[src/rtl/param_sync_memory.sv]
// Parametrised synchronous memory: separate read/write ports, byte enables,
// read latency 1 or 2, selectable read-during-write, and a hardware clear sweep.
//
// state | meaning
// CLEAR | sweeping zeros into mem[cnt]; accesses ignored, busy high
// IDLE  | normal read/write service; clr starts a new sweep
module param_sync_memory #(
  parameter int DATA_W   = 16,
  parameter int ADDR_W   = 6,
  parameter int READ_LAT = 1,
  parameter int RDW_MODE = 0
) (
  input  logic                  clk,
  input  logic                  rst_n,
  input  logic                  clr,
  output logic                  busy,
  input  logic                  ren,
  input  logic [ADDR_W-1:0]     raddr,
  input  logic                  wen,
  input  logic [ADDR_W-1:0]     waddr,
  input  logic [DATA_W/8-1:0]   be,
  input  logic [DATA_W-1:0]     din,
  output logic [DATA_W-1:0]     dout,
  output logic                  dvalid
);

  localparam int NB    = DATA_W / 8;
  localparam int DEPTH = 2 ** ADDR_W;
  localparam logic [ADDR_W-1:0] LAST = '1;

  if (DATA_W % 8 != 0) begin : g_bad_width
    $error("param_sync_memory: DATA_W must be a multiple of 8");
  end
  if (READ_LAT != 1 && READ_LAT != 2) begin : g_bad_lat
    $error("param_sync_memory: READ_LAT must be 1 or 2");
  end

  typedef enum logic {ST_CLEAR, ST_IDLE} state_t;

  state_t              state, state_nxt;
  logic [ADDR_W-1:0]   cnt, cnt_nxt;
  logic [DATA_W-1:0]   mem [DEPTH];
  logic [DATA_W-1:0]   old_word, merged, rd_word;
  logic [DATA_W-1:0]   s1_data;
  logic                s1_valid;
  logic                rd_en, wr_en;

  assign busy  = (state == ST_CLEAR);
  assign rd_en = !ren && !busy;
  assign wr_en = !wen && !busy;

  always_ff @(posedge clk or negedge rst_n) begin
    if (!rst_n) begin
      state <= ST_CLEAR;
      cnt   <= '0;
    end else begin
      state <= state_nxt;
      cnt   <= cnt_nxt;
    end
  end

  always_comb begin
    state_nxt = state;
    cnt_nxt   = cnt;
    case (state)
      ST_CLEAR: begin
        cnt_nxt = cnt + 1'b1;
        if (cnt == LAST) begin
          state_nxt = ST_IDLE;
          cnt_nxt   = '0;
        end
      end
      ST_IDLE: begin
        if (clr) begin
          state_nxt = ST_CLEAR;
          cnt_nxt   = '0;
        end
      end
      default: state_nxt = ST_CLEAR;
    endcase
  end

  // Storage has no reset; the sweep is what zeroes it.
  always_ff @(posedge clk) begin
    if (busy) begin
      mem[cnt] <= '0;
    end else if (wr_en) begin
      for (int i = 0; i < NB; i++) begin
        if (be[i]) mem[waddr][8*i +: 8] <= din[8*i +: 8];
      end
    end
  end

  always_comb begin
    old_word = mem[raddr];
    merged   = mem[waddr];
    for (int i = 0; i < NB; i++) begin
      if (be[i]) merged[8*i +: 8] = din[8*i +: 8];
    end
    rd_word = old_word;
    if (RDW_MODE == 1 && wr_en && (waddr == raddr)) rd_word = merged;
  end

  always_ff @(posedge clk or negedge rst_n) begin
    if (!rst_n) begin
      s1_data  <= '0;
      s1_valid <= 1'b0;
    end else begin
      s1_data  <= rd_en ? rd_word : '0;
      s1_valid <= rd_en;
    end
  end

  if (READ_LAT == 2) begin : g_lat2
    logic [DATA_W-1:0] s2_data;
    logic              s2_valid;
    always_ff @(posedge clk or negedge rst_n) begin
      if (!rst_n) begin
        s2_data  <= '0;
        s2_valid <= 1'b0;
      end else begin
        s2_data  <= s1_data;
        s2_valid <= s1_valid;
      end
    end
    assign dout   = s2_data;
    assign dvalid = s2_valid;
  end else begin : g_lat1
    assign dout   = s1_data;
    assign dvalid = s1_valid;
  end

endmodule

[config.mk]
export PLATFORM = ihp-sg13g2
export DESIGN_NAME = param_sync_memory
export DESIGN_NICKNAME = d
export VERILOG_FILES = /design/src/rtl/param_sync_memory.sv
export SDC_FILE = /design/constraint.sdc
export NUM_CORES = 1
export LEC_CHECK = 0
export ABC_AREA = 1
export BUFFER_PORTS_ARGS = -buffer_cell sg13g2_buf_2
export CAP_MARGIN = 10
export CORE_ASPECT_RATIO = 1.2
export CORE_UTILIZATION = 61
export CTS_BUF_LIST = sg13g2_buf_16
export DETAILED_ROUTE_END_ITERATION = 10
export GPL_ROUTABILITY_DRIVEN = 0
export PLACE_DENSITY = 0.81
export SYNTH_ARGS = -nofsm -noshare
export SYNTH_HDL_FRONTEND = slang
export SYNTH_SLANG_ARGS = --single-unit
export TNS_END_PERCENT = 50
[constraint.sdc]
create_clock -name clk -period 3.13 [get_ports clk]
set_clock_uncertainty 0.05 [all_clocks]
set_input_delay 0.1565 -clock clk [delete_from_list [all_inputs] [get_ports clk]]
set_output_delay 0.1565 -clock clk [all_outputs]
set_load 0.03 [all_outputs]
==> implementation parameters <==
Parameter                              Value

Critical path
  Reg2Reg Setup Slack    280 ps
  Data arrival time of the critical path    3070 ps
  Critical Path Source Type    flip-flop
  Highest-delay cell along the critical path    nand3_1
  Required arrival time at the worst endpoint    3350 ps
  Kind of cell with the highest combined delay on the critical path    simple AND/OR/NAND/NOR gates
  Worst path cell trace    inv_16, nor2_2, o21ai_1, buf_2, o21ai_1, nand3_1, nor2_2, nand2_2, buf_1, buf_1, o21ai_1
  Largest fanout on the critical path    8
  Worst setup EP type    flip-flop
  Most frequent CP cell    o21ai_1
  Delay of the slowest cell on the worst path    720 ps
  Worst R2R End    mem[45][10]
  Reg2reg path depth    11
  Worst R2R Start    state
  Kind of critical path    reg2reg
  Bufs and invs on worst path    4

Pwr
  Post-layout total power    0.0353 W
  Cell-internal power    0.0286 W
  Relative contribution of sequential cells to total power    0.551
  Switching Power    0.00673 W
  IR Drop Worst-Case VDD    0.0145 V
  Fraction of power consumed by combinational cells    0.091
  Clock power share    0.359
  Switching share of power    0.191
  Power density over cell area    314 nW/um^2
  Leakage power    4020 nW

Die
  Std-Cell Core Area    166,000 um^2
  Die width    408 um
  Number of standard-cell rows in the floorplan    118
  Tap cell instance count    0
  DIE AREA    197,000 um^2
  Floorplan die height    483 um
  Starting density of the core    0.614
  I/O pin count    53

Cells and area
  Fillers    7,904
  Ratio of cells with drive above 1 in the final layout    0.0646
  Top library cells by usage in the layout, fill and taps aside    nand2_1, o21ai_1, dfrbpq_1, tiehi, buf_1
  Post-route cell area    112,000 um^2
  Most common library cell in the layout ignoring fill and taps    nand2_1
  Diode insertion count for antenna repair    0
  Final #Nets    7,787
  Footprint of the multi-input gates    37,100 um^2
  Total area of sequential cells    51,300 um^2
  Layout overhead on the synthesized area    10.0%

Clock network
  Number of cells upsized or downsized after cts    0
  H-Tree Level Count    5
  Insertion delay to the later sink of the worst-skew pair    410 ps
  Number of setup buffers added after CTS    0
  Clock transition at the registers of the reported paths    20 ps
  Number of clock sinks seen by CTS    1,048
  Clock tree root buffer cell    buf_16
  Worst-case clock buffer depth    4
  Clock buffers created by TritonCTS    180
  Clock tree from TritonCTS    done

Min path
  Worst hold path class    in2reg
  End of the worst hold path    mem[57][0]
  WHS Path Cells    3
  Launch instance of the worst min-delay path    din[0]

Placed design
  IO buf count    52
  Post-placement cell area    104,000 um^2
  Estimated wirelength of the detail-placed design    159,000 um

Detailed routing
  Drt via density    6.01
  Residual DRC count    0
  Vias    46,586
  Number of nets with antenna violations after detailed routing    0
  Routed Wire Length    209,000 um
  TritonRoute pass-1 iters    5
  Per-cell routed wire length    27.0 um
  Iter 0 DRT Violations    3,404

Yosys
  Count of synthesis-stage warnings from yosys    1
  Main combinational cell family by area after synthesis    simple AND/OR/NAND/NOR gates
  Most instantiated flip-flop cell in the synthesis netlist    dfrbpq_1
  Post-synthesis register bit count    1,048
  Post-synthesis cell area    102,000 um^2
  Number of library cell types mapped by synthesis    29
  Proportion of synthesized chip area in sequential cells    0.503
  Syn avg cell area    16.2 um^2
  Synthesized-area fraction occupied by ao, oa, aoi and oai cells    0.117
  Fraction of synthesized cell area in xor and xnor cells    0
  Gate count of the mapped netlist    6,297
  Portion of netlist area occupied by mux cells    0.000178
  Simple-gate share of the synthesized area    0.246

Global routing
  Wire length of the first global-routing pass    316,000 um
  GRT Util Overall    0.134
  Initial antenna violation count    2
  Number of global-route vias before repair    44,620
  Largest net degree at the start of global routing    17
  Aggregate global routing overflow    0

STA
  Unrepaired setup endpoints after global routing    no
  Worst-Margin Slew    803 ps
  Sum of negative setup slack    0 ps
  Final-report hold violation count    0
  Final period utilization    0.910
  Final-report setup violation count    0
  Count of final max-slew check failures    0
  Max-fanout violation count    1
  Shortest period the worst path allows    2850 ps
  Max frequency    351 MHz
  Worst max-slew margin expressed relative to the limit    0.680

Status
  Failing checks    fanout limit
  Result of the run    complete, but fails checks

Flow run
  Reported max-cap violation count    0
-- logic make-up (layout without fill, tap and decap cells) --
| group | Yosys count | after routing |
|---|---|---|
| AO/OA/AOI/OAI | 1314 | 1314 |
| other | 1 | 1024 |
| flip-flops | 1048 | 1048 |
| AND/OR/NAND/NOR | 3056 | 3056 |
| buffers and inverters | 877 | 1310 |
| multiplexers | 1 | 1 |
-- power by group through the flow --
stage	clock network, W	logic (W)	registers [W]
floorplan	0	0.00321	0.0195
global placement	0	0.00300	0.0196
detailed placement	0	0.00308	0.0196
CTS	0.0126	0.00312	0.0194
global route	0.0131	0.00352	0.0195
finish	0.0127	0.00320	0.0194
-- worst max path at each step --
stage                        to  depth (start not counted)  start
global placement      mem[5][7]                         11  state
CTS                   mem[5][7]                         11  state
detailed placement    mem[5][7]                         11  state
floorplan            mem[21][1]                         15  state
finish              mem[45][10]                         11  state
global route          mem[5][7]                         11  state
-- layout make-up --
type / count / area share
sequential: 1048 / 0.457
multi-input combinational: 4371 / 0.330
timing repair buffer: 888 / 0.0605
tie: 1024 / 0.0662
inverter: 239 / 0.0121
clock buffer: 183 / 0.0739
-- layer usage --
| metal | up-vias | track usage | routed length (um) |
|---|---|---|---|
| Metal4 | 24 | 0.0156 | 17500 |
| Metal1 | 23218 | - | - |
| Metal3 | 2048 | 0.198 | 85700 |
| Metal5 | - | 0.000139 | 153 |
| Metal2 | 21296 | 0.334 | 106000 |
-- repair_timing --
| item | in CTS | in global routing |
|---|---|---|
| endpoints found under the hold margin | 22 | 0 |
| hold buffers | 7 | 0 |
| setup endpoints to repair | 0 | 0 |
-- sequential cells by signal, summed over array words and instances (netlist names) --
register  count
cnt           6
dout         16
dvalid        1
mem        1024
state         1
-- worst register-to-register path: stages (launching register included) --
cell and delay [ps]:
dfrbpq_1 370, inv_16 60, nor2_2 80, o21ai_1 220, buf_2 180, o21ai_1 250, nand3_1 720, nor2_2 210
nand2_2 120, buf_1 170, buf_1 170, o21ai_1 120
-- metrics by stage --
step / std cells / setup WS, ps / util / hold WS, ps
finish: 7753 / 281 / 0.675 / 82.4
global route: 7753 / 42.2 / 0.675 / 1.58
CTS: 7753 / 324 / 0.675 / 19.6
detailed placement: 7563 / 379 / 0.624 / 228
global placement: 7563 / 457 / 0.624 / 224
floorplan: 7320 / 1570 / - / 204
-- cell usage after synthesis (5+ instances only) --
cell	instances	share of area
nand2_2	131	0.014
nand2b_1	299	0.027
buf_1	171	0.012
nor2_2	66	0.0070
o21ai_1	1123	0.10
inv_1	231	0.012
dfrbpq_1	1048	0.50
buf_4	47	0.0067
nor3_1	15	0.0013
nor2b_1	11	0.00098
nand3_1	618	0.055
buf_2	161	0.014
nand2_1	1675	0.12
inv_2	5	0.00036
buf_16	129	0.057
buf_8	130	0.030
nand3b_1	91	0.011
a21oi_1	188	0.017
nor2_1	147	0.010
Power figures use the tool's default switching activity.
